==> src/rtl/rb_interp_5x5_pipe.sv <==
// Gradient-corrected 5x5 Bayer interpolation kernel, three register stages, valid/ready flow control.
// Computes one missing colour sample per window, with the kernel chosen per window by in_mode.
module rb_interp_5x5_pipe #(
   parameter int DW    = 10,
   parameter int ROUND = 1
) (
   input  logic             clk,
   input  logic             rst_n,
   input  logic             in_valid,
   output logic             in_ready,
   input  logic [1:0]       in_mode,
   input  logic [25*DW-1:0] in_win,
   output logic             out_valid,
   input  logic             out_ready,
   output logic [DW-1:0]    out_pix,
   output logic             out_sat
);
   localparam int AW = DW + 6;
   localparam logic signed [AW-1:0] RND_OFS = {{(AW-4){1'b0}}, (ROUND != 0), 3'b000};
   localparam logic signed [AW-1:0] PIX_MAX = {{(AW-DW){1'b0}}, {DW{1'b1}}};

   function automatic logic signed [AW-1:0] tap(input logic [25*DW-1:0] w, input int r, input int c);
      return $signed({{(AW-DW){1'b0}}, w[((r-1)*5+(c-1))*DW +: DW]});
   endfunction

   function automatic logic signed [AW-1:0] round_shift(input logic signed [AW-1:0] s);
      logic signed [AW-1:0] t;
      t = s + RND_OFS;
      return t >>> 4;
   endfunction

   // Result is {sat, pix}.
   function automatic logic [DW:0] clip(input logic signed [AW-1:0] r);
      if (r[AW-1])          return {1'b1, {DW{1'b0}}};
      else if (r > PIX_MAX) return {1'b1, PIX_MAX[DW-1:0]};
      else                  return {1'b0, r[DW-1:0]};
   endfunction

   logic                 en;
   logic                 vld_p1, vld_p2, vld_p3;
   logic [1:0]           mode_p1;
   logic signed [AW-1:0] x_p1, c_p1, f_p1, h_p1, v_p1, hf_p1, vf_p1, ctr_p1;
   logic signed [AW-1:0] h_d, v_d, hf_d, vf_d, x_d;
   logic signed [AW-1:0] s_d, s_p2;

   // The whole pipeline moves as one; bubbles are kept, never squeezed out.
   assign en        = !vld_p3 || out_ready;
   assign in_ready  = en;
   assign out_valid = vld_p3;

   always_comb begin
      h_d  = tap(in_win, 3, 2) + tap(in_win, 3, 4);
      v_d  = tap(in_win, 2, 3) + tap(in_win, 4, 3);
      hf_d = tap(in_win, 3, 1) + tap(in_win, 3, 5);
      vf_d = tap(in_win, 1, 3) + tap(in_win, 5, 3);
      x_d  = tap(in_win, 2, 2) + tap(in_win, 2, 4) + tap(in_win, 4, 2) + tap(in_win, 4, 4);
   end

   always_comb begin
      s_d = '0;
      case (mode_p1)
         2'd0:    s_d = (x_p1 <<< 2) + (ctr_p1 <<< 3) + (ctr_p1 <<< 2) - (f_p1 <<< 1) - f_p1;
         2'd1:    s_d = (c_p1 <<< 2) + (ctr_p1 <<< 3) - (f_p1 <<< 1);
         2'd2:    s_d = (h_p1 <<< 3) + (ctr_p1 <<< 3) + (ctr_p1 <<< 1)
                        - ((hf_p1 + x_p1) <<< 1) + vf_p1;
         default: s_d = (v_p1 <<< 3) + (ctr_p1 <<< 3) + (ctr_p1 <<< 1)
                        - ((vf_p1 + x_p1) <<< 1) + hf_p1;
      endcase
   end

   always_ff @(posedge clk or negedge rst_n) begin
      if (!rst_n) begin
         vld_p1  <= 1'b0;
         vld_p2  <= 1'b0;
         vld_p3  <= 1'b0;
         mode_p1 <= '0;
         x_p1    <= '0;
         c_p1    <= '0;
         f_p1    <= '0;
         h_p1    <= '0;
         v_p1    <= '0;
         hf_p1   <= '0;
         vf_p1   <= '0;
         ctr_p1  <= '0;
         s_p2    <= '0;
         out_pix <= '0;
         out_sat <= 1'b0;
      end else if (en) begin
         // Stage 1: group and pair sums
         vld_p1  <= in_valid;
         mode_p1 <= in_mode;
         x_p1    <= x_d;
         c_p1    <= h_d + v_d;
         f_p1    <= hf_d + vf_d;
         h_p1    <= h_d;
         v_p1    <= v_d;
         hf_p1   <= hf_d;
         vf_p1   <= vf_d;
         ctr_p1  <= tap(in_win, 3, 3);
         // Stage 2: full-precision weighted total for the selected kernel
         vld_p2  <= vld_p1;
         s_p2    <= s_d;
         // Stage 3: single rounding, shift, clip
         vld_p3  <= vld_p2;
         {out_sat, out_pix} <= clip(round_shift(s_p2));
      end
   end
endmodule

==> config.mk <==
export PLATFORM = ihp-sg13g2
export DESIGN_NAME = rb_interp_5x5_pipe
export DESIGN_NICKNAME = d
export VERILOG_FILES = /design/src/rtl/rb_interp_5x5_pipe.sv
export SDC_FILE = /design/constraint.sdc
export NUM_CORES = 1
export LEC_CHECK = 0
export BUFFER_PORTS_ARGS = -buffer_cell sg13g2_buf_2
export CORE_UTILIZATION = 61
export CTS_BUF_LIST = sg13g2_buf_8
export DETAILED_ROUTE_END_ITERATION = 6
export PLACE_DENSITY = 0.83
export SLEW_MARGIN = 20
export SYNTH_ARGS = -nofsm -noshare
export SYNTH_HDL_FRONTEND = slang
export SYNTH_SLANG_ARGS = --single-unit
export TNS_END_PERCENT = 5
==> constraint.sdc <==
create_clock -name clk -period 3.6 [get_ports clk]
set_clock_uncertainty 0.1 [all_clocks]
set_input_delay 0.18 -clock clk [delete_from_list [all_inputs] [get_ports clk]]
set_output_delay 0.18 -clock clk [all_outputs]
set_load 0.005 [all_outputs]
==> out/results.ini, run 1 <==
[setup_path]
criticalPathCategory = reg2reg
critPathMaxFanout = 8
crit_buf_inv = 3
r2r-start = x_p1[1]
critPathArrivalTime_ns = 3.46
r2r-end = s_p2[15]
crit_family = compound AO/OA/AOI/OAI gates
reg2reg_slack_ns = 0.21
critPathLaunchType = flop
cp.required_ns = 3.67
crit_chain = buf_2 > buf_1 > nand3_1 > nand2_1 > o21ai_1 > buf_2 > a21o_1 > o21ai_1 > a221oi_1 > a21oi_1 > nor2_2 > xnor2_1 > xnor2_1 > nand2_1 > o21ai_1 > and2_1 > a221oi_1 > a221oi_1 > a22oi_1
crit_start = x_p1[1]
end_kind = flop
cp_slowest_cell = a221oi_1
r2r_cells = 19
critPathMaxStageDelay_ns = 0.30

[logic_synthesis]
synth_commonest_cells = xnor2_1 (373), nand2_1 (288), o21ai_1 (271)
yosysTopAreaCellShare_pct = 18.81
synthTopCellsByArea = dfrbpq_1 (19%), xnor2_1 (17%), o21ai_1 (7.9%)
synth_flop_cell = dfrbpq_1
yosysSeqAreaShare_pct = 18.81
syn_area_mm2 = 0.03100
synth_cells = 2621
yosysMostFrequentCell = xnor2_1
syn-num-nets = 2877
postSynthAreaPerCell_um2 = 11.83
ys_types = 35
yosysWarningCount = 1
synth_seq_cells = 119
synth_largest_area_cell = dfrbpq_1

[grt]
antenna_found_initial = 0
groute.layer.metal3.usage_pct = 20.14
track_usage_pct = 12.63
busiest_layer = Metal2
grt_use_metal2_pct = 31.14
grt_max_degree = 17
gr-usage-metal4_pct = 0.4132
grt_pass1_wl_mm = 105.1
grt_pass1_vias = 16746
gr-total-overflow = 0

[sta]
rsz0062_at_grt = yes
max-slew-margin-rel_pct = 81.68
drv_fanout = 1
tightestPinTransition_ns = 0.4594
fin_crit_ns = 3.392
final.period_utilization_pct = 94.22
setup_viol = 0
fmax_ghz = 0.2948
slew_viol_final = 0
hold_viol = 0

[cts]
clockBufferDepth = 3
clk_pin_slew_ns = 0.02
clk-insertion-delay-late_ns = 0.30
cts_root_buf = buf_8
cts_tree = done
numCtsBuffers = 49
htreeDepth = 5
cts_num_sinks = 119

[placed_design]
place_area_mm2 = 0.03132
port_buffers = 148
dpl.hpwl_mm = 55.10
gp_congestion = 0.5691

[floorplan]
dieHeight_um = 260.4
dieArea_mm2 = 0.06782
rows = 59
taps = 0
core_mm2 = 0.05021
ioPinCount = 269
initial_core_util_pct = 61.74
die_w_um = 260.4

[final_layout]
diodes = 0
num-nets-final = 3021
layout-drive-gt1-share_pct = 8.514
syn_to_final_growth_pct = 6.586
finalInstanceArea_mm2 = 0.03304

[detailed_routing]
routedWlPerCell_um = 24.25
drtAntennaViolNets = 0
via_per_inst = 6.523
firstDrtPassIters = 5
drt_iter0_markers = 1260
via_count = 18082
totalWireLength_mm = 67.21
drcViolationCount = 0

[status]
status = finished with violations
violations = max-fanout violations

[worst_hold_path]
hold_path_startpoint = in_win[140]
holdPathStages = 3
whs_endpoint = hf_p1[0]
hold_path.class = in2reg

[job]
maxCapViolCount = 0

## layer usage
| layer | routed length [um] | vias to the layer above |
|---|---|---|
| Metal5 | 7 | - |
| Metal4 | 4402 | 4 |
| Metal3 | 29990 | 851 |
| Metal2 | 32810 | 8094 |
| Metal1 | - | 9133 |
## worst min-delay path, cell delays in order
cell	delay (ns)
buf_2	0.07
xnor2_1	0.13
a21oi_1	0.07
## cell families after synthesis
kind of cell	count (synthesis)	share of synthesized area (%)
flops	119	18.81
mux	27	2.031
simple gates	974	26.33
compound gates	667	21.90
xor+xnor	466	21.82
buf+inv	368	9.103
## how the worst max path moves through the flow
stage / endpoint / cells after the start / slack, ns
after floorplan: s_p2[14] / 19 / 0.59
after global placement: s_p2[14] / 18 / 0.26
after detailed placement: s_p2[14] / 18 / 0.14
after CTS: s_p2[14] / 18 / 0.13
after global routing: s_p2[14] / 20 / -0.01
final: s_p2[15] / 19 / 0.21
## stage by stage
| step | TNS, ns | setup slack, ns | std cells | util, % | hold slack [ns] |
|---|---|---|---|---|---|
| after floorplan | 0 | 0.5901 | 2621 | - | 0.1630 |
| after global placement | 0 | 0.2581 | 2673 | 62.39 | 0.1675 |
| after detailed placement | 0 | 0.1368 | 2673 | 62.39 | 0.1831 |
| after CTS | 0 | 0.1256 | 2744 | 65.21 | 0.001310 |
| after global routing | -0.02492 | -0.01458 | 2772 | 65.80 | 0.04909 |
| final | 0 | 0.2081 | 2772 | 65.80 | 0.08384 |
## sequential cells by signal (all words and copies together) (netlist names)
register	flops
v_p1	11
ctr_p1	10
out_sat	1
mode_p1	2
hf_p1	11
out_pix	10
c_p1	12
out_valid	1
vld_p2	1
h_p1	11
vld_p1	1
vf_p1	11
s_p2	13
f_p1	12
x_p1	12
## cell usage in the layout, fill, tap and decap left out
master and instances:
nand3b_1 18, or2_1 50, a221oi_1 59, dfrbpq_1 119, mux2_1 20, mux4_1 7
or4_1 4, inv_1 111, nor2_2 3, buf_8 50, a21o_1 76, buf_1 173
nand4_1 18, xnor2_1 373, or3_1 11, a22oi_1 67, nor3_1 68, nor2b_1 44
nor3_2 2, and4_1 7, nand2_1 288, nand3_1 63, xor2_1 93, a21oi_2 5
and3_1 12, nor4_2 5, nor2_1 258, dlygate4sd3_1 14, buf_2 170, nand2b_1 44
a21oi_1 189, nor4_1 12, o21ai_1 271, and2_1 67, buf_4 1
## what timing repair did
item / 4_1_cts / 5_1_grt
setup buffers: 0 / 27
hold endpoints to repair: 13 / 2
endpoints found under the setup margin: 0 / 5
hold buffers: 13 / 1
gates resized for setup: 0 / 14
## cell type report
class,instances,area [um^2]
Multi-Input combinational cell,2134,22380
Fill cell,2661,17170
Sequential cell,119,5830
Timing Repair Buffer,359,3065
Clock buffer,49,1156
Inverter,102,555.2
Clock inverter,9,48.99
Power of run 1 is left out: the tool's default activity adds up to more than one toggle a clock period on the data nets, which glitch-free logic cannot reach.
==> run 2, diff against run 1 <==
--- a/constraint.sdc
+++ b/constraint.sdc
@@ -4,2 +4,2 @@
 set_output_delay 0.18 -clock clk [all_outputs]
-set_load 0.005 [all_outputs]
+set_load 0.1 [all_outputs]
==> out/results.ini, run 2 (synthesis results as in run 1) <==
[status]
status = finished with violations  ; unchanged
violations = max-fanout violations  ; unchanged

[sta]
final.period_utilization_pct = 94.47  ; was 94.22%
fin_crit_ns = 3.401  ; was 3.392 ns
drv_fanout = 1  ; unchanged
slew_viol_final = 0  ; unchanged
tightestPinTransition_ns = 0.4661  ; was 0.4594 ns
holdWs_ns = 0.06996  ; was 0.08384 ns
fin_ws_ns = 0.1990  ; was 0.2081 ns
hold_viol = 0  ; unchanged
max-slew-margin-rel_pct = 81.41  ; was 81.68%
fmax_ghz = 0.2940  ; was 0.2948 GHz
setup_viol = 0  ; unchanged

[setup_path]
crit_family = compound AO/OA/AOI/OAI gates  ; unchanged
end_kind = flop  ; unchanged
crit_chain = buf_4 > buf_2 > nand3_1 > nand2_1 > o21ai_1 > buf_1 > a221oi_1 > buf_2 > or3_1 > and4_1 > xor2_1 > xor2_1 > nor2_1 > inv_1 > o21ai_1 > nor3_2 > a21o_1 > a221oi_1 > and3_1 > a22oi_1 > a22oi_1  ; was buf_2 > buf_1 > nand3_1 > nand2_1 > o21ai_1 > buf_2 > a21o_1 > o21ai_1 > a221oi_1 > a21oi_1 > nor2_2 > xnor2_1 > xnor2_1 > nand2_1 > o21ai_1 > and2_1 > a221oi_1 > a221oi_1 > a22oi_1
crit_buf_inv = 5  ; was 3
cp.required_ns = 3.66  ; was 3.67 ns
criticalPathCategory = reg2reg  ; unchanged
critPathMaxFanout = 8  ; unchanged
critPathArrivalTime_ns = 3.46  ; about the same
critPathLaunchType = flop  ; unchanged
cp_slowest_cell = o21ai_1  ; was a221oi_1
critPathMaxStageDelay_ns = 0.26  ; was 0.30 ns
r2r_cells = 21  ; was 19
path_depth = 21  ; was 19

[cts]
cts_num_sinks = 119  ; unchanged
cts_tree = done  ; unchanged
numCtsBuffers = 49  ; unchanged
cts_root_buf = buf_8  ; unchanged
clk_pin_slew_ns = 0.03  ; was 0.02 ns
htreeDepth = 5  ; unchanged
clockBufferDepth = 3  ; unchanged
clk-insertion-delay-late_ns = 0.31  ; was 0.30 ns

[grt]
grt_pass1_wl_mm = 106.1  ; was 105.1 mm
grt_pass1_vias = 16657  ; was 16.75k
antenna_found_initial = 0  ; unchanged
track_usage_pct = 12.76  ; was 12.63%
grt_max_degree = 17  ; unchanged
gr-total-overflow = 0  ; unchanged

[placed_design]
port_buffers = 148  ; unchanged
pre_cts_ws_ns = 0.1400  ; was 0.1368 ns
dpl.hpwl_mm = 55.36  ; was 55.10 mm
gp_congestion = 0.5694  ; was 0.5691

[detailed_routing]
firstDrtPassIters = 5  ; unchanged
totalWireLength_mm = 68.55  ; was 67.21 mm
drt_iter0_markers = 1540  ; was 1260
via_per_inst = 6.552  ; was 6.523
drcViolationCount = 0  ; unchanged
drtAntennaViolNets = 0  ; unchanged
via_count = 18305  ; was 18.08k
routedWlPerCell_um = 24.54  ; was 24.25 um

[floorplan]
initial_core_util_pct = 61.74  ; unchanged
dieHeight_um = 260.4  ; unchanged
rows = 59  ; unchanged
dieArea_mm2 = 0.06782  ; unchanged
taps = 0  ; unchanged
die_w_um = 260.4  ; unchanged
ioPinCount = 269  ; unchanged
core_mm2 = 0.05021  ; unchanged

[worst_hold_path]
holdPathStages = 3  ; unchanged
hold_path.class = in2reg  ; unchanged

[final_layout]
layout_commonest_cell = xnor2_1  ; unchanged
mostFrequentLayoutCells = xnor2_1 (373), nand2_1 (288), o21ai_1 (271), nor2_1 (257), a21oi_1 (189)  ; was xnor2_1 (373), nand2_1 (288), o21ai_1 (271), nor2_1 (258), a21oi_1 (189)
diodes = 0  ; unchanged
syn_to_final_growth_pct = 7.393  ; was 6.586%
largest-register = s_p2  ; unchanged
largest_reg_flops = 13  ; unchanged
final_util_pct = 66.30  ; was 65.80%
num-nets-final = 3043  ; was 3021
layout-drive-gt1-share_pct = 9.198  ; was 8.514%

[job]
maxCapViolCount = 0  ; unchanged

==> run 2: layout make-up <==
| class | count | area [um^2] |
|---|---|---|
| inverter | 102 | 555.2 |
| clock buffer | 49 | 1156 |
| fill | 2598 | 16920 |
| timing repair buffer | 381 | 3279 |
| multi-input combinational | 2134 | 22410 |
| sequential | 119 | 5841 |
| clock inverter | 9 | 48.99 |
==> run 2: timing repair <==
item | CTS | global route
hold buffers | 13 | 1
gates resized for setup | 0 | 33
setup buffers | 0 | 49
setup endpoints to repair | 0 | 6
hold endpoints to repair | 13 | 3
==> run 2: metrics by stage <==
step	area [um^2]	TNS [ns]	std cells
2_1_floorplan	31000	0	2621
3_3_place_gp	31320	0	2673
3_5_place_dp	31320	0	2673
4_1_cts	32740	0	2744
5_1_grt	33290	-0.1069	2794
6_report	33290	0	2794
==> run 2: routing by layer <==
layer   wire length (um)  vias up  global-route usage [%]
Metal5                93        -                       0
Metal3             30130      891                   19.98
Metal4              5077        9                  0.5467
Metal1                 -     9174                       -
Metal2             33250     8231                   31.79
==> run 2: path summary, 6_finish.rpt <==
| check | from | end | slack (ns) |
|---|---|---|---|
| worst max register to register | x_p1[1] | s_p2[14] | 0.20 |
| worst max-delay path | x_p1[1] | s_p2[14] | 0.20 |
| worst min register to register | vld_p2 | out_valid | 0.18 |
| worst min-delay path | in_win[140] | hf_p1[0] | 0.07 |
| max in group asynchronous | rst_n | v_p1[4] | 2.02 |
| min in group asynchronous | rst_n | f_p1[3] | 0.42 |
==> run 2: worst min-delay path, cell delays in order <==
cell,delay (ns)
buf_2,0.07
xnor2_1,0.12
a21oi_1,0.07
Power of run 2 is left out for the same reason.
==> run 3, diff against run 2 <==
--- a/config.mk
+++ b/config.mk
@@ -11,2 +11,3 @@
 export DETAILED_ROUTE_END_ITERATION = 6
+export HOLD_SLACK_MARGIN = 0.1
 export PLACE_DENSITY = 0.83
==> constraint.sdc (replaced) <==
create_clock -name clk -period 3.6 [get_ports clk]
set_clock_uncertainty 0.1 [all_clocks]
set_input_delay 0.54 -clock clk [delete_from_list [all_inputs] [get_ports clk]]
set_output_delay 0.54 -clock clk [all_outputs]
set_load 0.1 [all_outputs]
==> out/results.ini, run 3 (synthesis results as in run 1) <==
[grt]
gr-usage-metal4_pct = 0.5404  ; was 0.5467%
busiest_layer = Metal2  ; unchanged
track_usage_pct = 12.64  ; was 12.76%
grt_pass1_vias = 16521  ; was 16.66k
grt_pass1_wl_mm = 104.9  ; was 106.1 mm
grt_max_degree = 17  ; unchanged
antenna_found_initial = 0  ; unchanged
grt_use_metal2_pct = 31.20  ; was 31.79%
gr-total-overflow = 0  ; unchanged
groute.layer.metal3.usage_pct = 20.01  ; was 19.98%

[detailed_routing]
firstDrtPassIters = 5  ; unchanged
totalWireLength_mm = 67.03  ; was 68.55 mm
routedWlPerCell_um = 24.22  ; was 24.54 um
drt_iter0_markers = 1167  ; was 1540
drcViolationCount = 0  ; unchanged
via_per_inst = 6.515  ; was 6.552
drtAntennaViolNets = 0  ; unchanged
via_count = 18027  ; was 18.31k

[setup_path]
reg2reg_slack_ns = 0.22  ; was 0.20 ns
crit_start = v_p1[1]  ; was x_p1[1]
critPathLaunchType = flop  ; unchanged
criticalPathCategory = reg2reg  ; unchanged
critPathMaxFanout = 5  ; was 8
crit_end = s_p2[15]  ; was s_p2[14]
critPathArrivalTime_ns = 3.44  ; was 3.46 ns
r2r_cells = 19  ; was 21
cp.required_ns = 3.67  ; was 3.66 ns
r2r-start = v_p1[1]  ; was x_p1[1]
end_kind = flop  ; unchanged
r2r-end = s_p2[15]  ; was s_p2[14]

[sta]
holdWs_ns = 0.1942  ; was 0.06996 ns
final.period_utilization_pct = 93.82  ; was 94.47%
max-slew-margin-rel_pct = 80.87  ; was 81.41%
fin_tns_setup_ns = 0  ; unchanged
hold_viol = 0  ; unchanged
tightestPinTransition_ns = 0.4797  ; was 0.4661 ns
setup_viol = 0  ; unchanged
fmax_ghz = 0.2961  ; was 0.2940 GHz
rsz0062_at_grt = yes
slew_viol_final = 0  ; unchanged
drv_fanout = 1  ; unchanged
fin_crit_ns = 3.378  ; was 3.401 ns

[floorplan]
rows = 59  ; unchanged
taps = 0  ; unchanged
dieArea_mm2 = 0.06782  ; unchanged
dieHeight_um = 260.4  ; unchanged
die_w_um = 260.4  ; unchanged
initial_core_util_pct = 61.74  ; unchanged
ioPinCount = 269  ; unchanged
core_mm2 = 0.05021  ; unchanged

[final_layout]
diodes = 0  ; unchanged
final_util_pct = 65.53  ; was 66.30%
layout_commonest_cell = xnor2_1  ; unchanged
num-nets-final = 3016  ; was 3043
largest_reg_flops = 13  ; unchanged
syn_to_final_growth_pct = 6.146  ; was 7.393%
fillers = 2572  ; was 2598
largest-register = s_p2  ; unchanged
mostFrequentLayoutCells = xnor2_1 (373), nand2_1 (288), o21ai_1 (271), nor2_1 (257), a21oi_1 (190)  ; was xnor2_1 (373), nand2_1 (288), o21ai_1 (271), nor2_1 (257), a21oi_1 (189)
layout-drive-gt1-share_pct = 8.746  ; was 9.198%

[cts]
cts_hold_buf = 0  ; was 13
clk_pin_slew_ns = 0.02  ; was 0.03 ns
cts_num_sinks = 119  ; unchanged
clk-insertion-delay-late_ns = 0.31  ; about the same
clockBufferDepth = 3  ; unchanged
cts_root_buf = buf_8  ; unchanged
htreeDepth = 5  ; unchanged
cts_tree = done  ; unchanged
numCtsBuffers = 49  ; unchanged

[job]
maxCapViolCount = 0  ; unchanged

[status]
violations = max-fanout violations  ; unchanged
status = finished with violations  ; unchanged

[placed_design]
dpl.hpwl_mm = 54.95  ; was 55.36 mm
port_buffers = 148  ; unchanged
gp_congestion = 0.5700  ; was 0.5694

[worst_hold_path]
hold_path.class = reg2reg  ; was in2reg

==> run 3: changes by cell type in the layout (fill, tap and decap cells not counted), moves of 2 or more <==
cell,previous run,this run
buf_1,185,178
buf_2,175,169
dfrbpq_1,113,117
dfrbpq_2,6,2
dlygate4sd3_1,14,0
nor4_1,11,13
nor4_2,6,4
==> run 3: through the flow <==
step / cells / setup slack [ns] / cell area (um^2)
after floorplan: 2621 / 0.5901 / 31000
after global placement: 2680 / 0.2160 / 31380
final: 2767 / 0.2223 / 32900
after detailed placement: 2680 / 0.1074 / 31380
after CTS: 2738 / 0.1166 / 32590
after global routing: 2767 / -0.02974 / 32900
==> run 3: timing repair <==
| action | CTS | global route |
|---|---|---|
| setup buffers | 0 | 29 |
| resized for setup | 0 | 15 |
| endpoints found under the hold margin | 0 | 0 |
| endpoints found under the setup margin | 0 | 5 |
==> run 3: routing by layer <==
metal	vias to the layer above	share of wire [%]	routed length, um
Metal5	-	0.14	95
Metal4	14	6.7	4501
Metal3	860	45	29870
Metal2	8029	49	32560
Metal1	9124	-	-
==> run 3: how the worst min path moves through the flow <==
stage                        from  slack (ns)  cells after the start   endpoint
after global placement     vld_p2        0.17                      1  out_valid
after CTS                 s_p2[9]        0.20                      2    s_p2[9]
after floorplan            vld_p2        0.16                      1  out_valid
after global routing      s_p2[9]        0.22                      2    s_p2[9]
after detailed placement  s_p2[9]        0.19                      2    s_p2[9]
final                     out_sat        0.19                      2    out_sat
==> run 3: critical path, stage by stage, from the launching register on <==
cell and delay [ns]:
dfrbpq_1 0.24, nand3_1 0.10, a21o_1 0.18, a221oi_1 0.27, nor3_1 0.11, nor4_1 0.29, o21ai_1 0.26, xnor2_1 0.17
xnor2_1 0.22, xor2_1 0.16, buf_2 0.13, mux2_1 0.17, a22oi_1 0.12, a22oi_1 0.12, a21oi_2 0.09, a21oi_2 0.05
buf_1 0.12, nor3_1 0.12, o21ai_1 0.14, a22oi_1 0.09
==> run 3: final cells by class <==
type	count	area, um^2	share of cell area (%)
flip-flops and latches	119	5833	17.73
clock inverters	9	48.99	0.1489
inverters	102	555.2	1.688
clock buffers	49	1156	3.513
repair buffers	354	2936	8.923
multi-input cells	2134	22370	68.00
Power of run 3 is left out for the same reason.
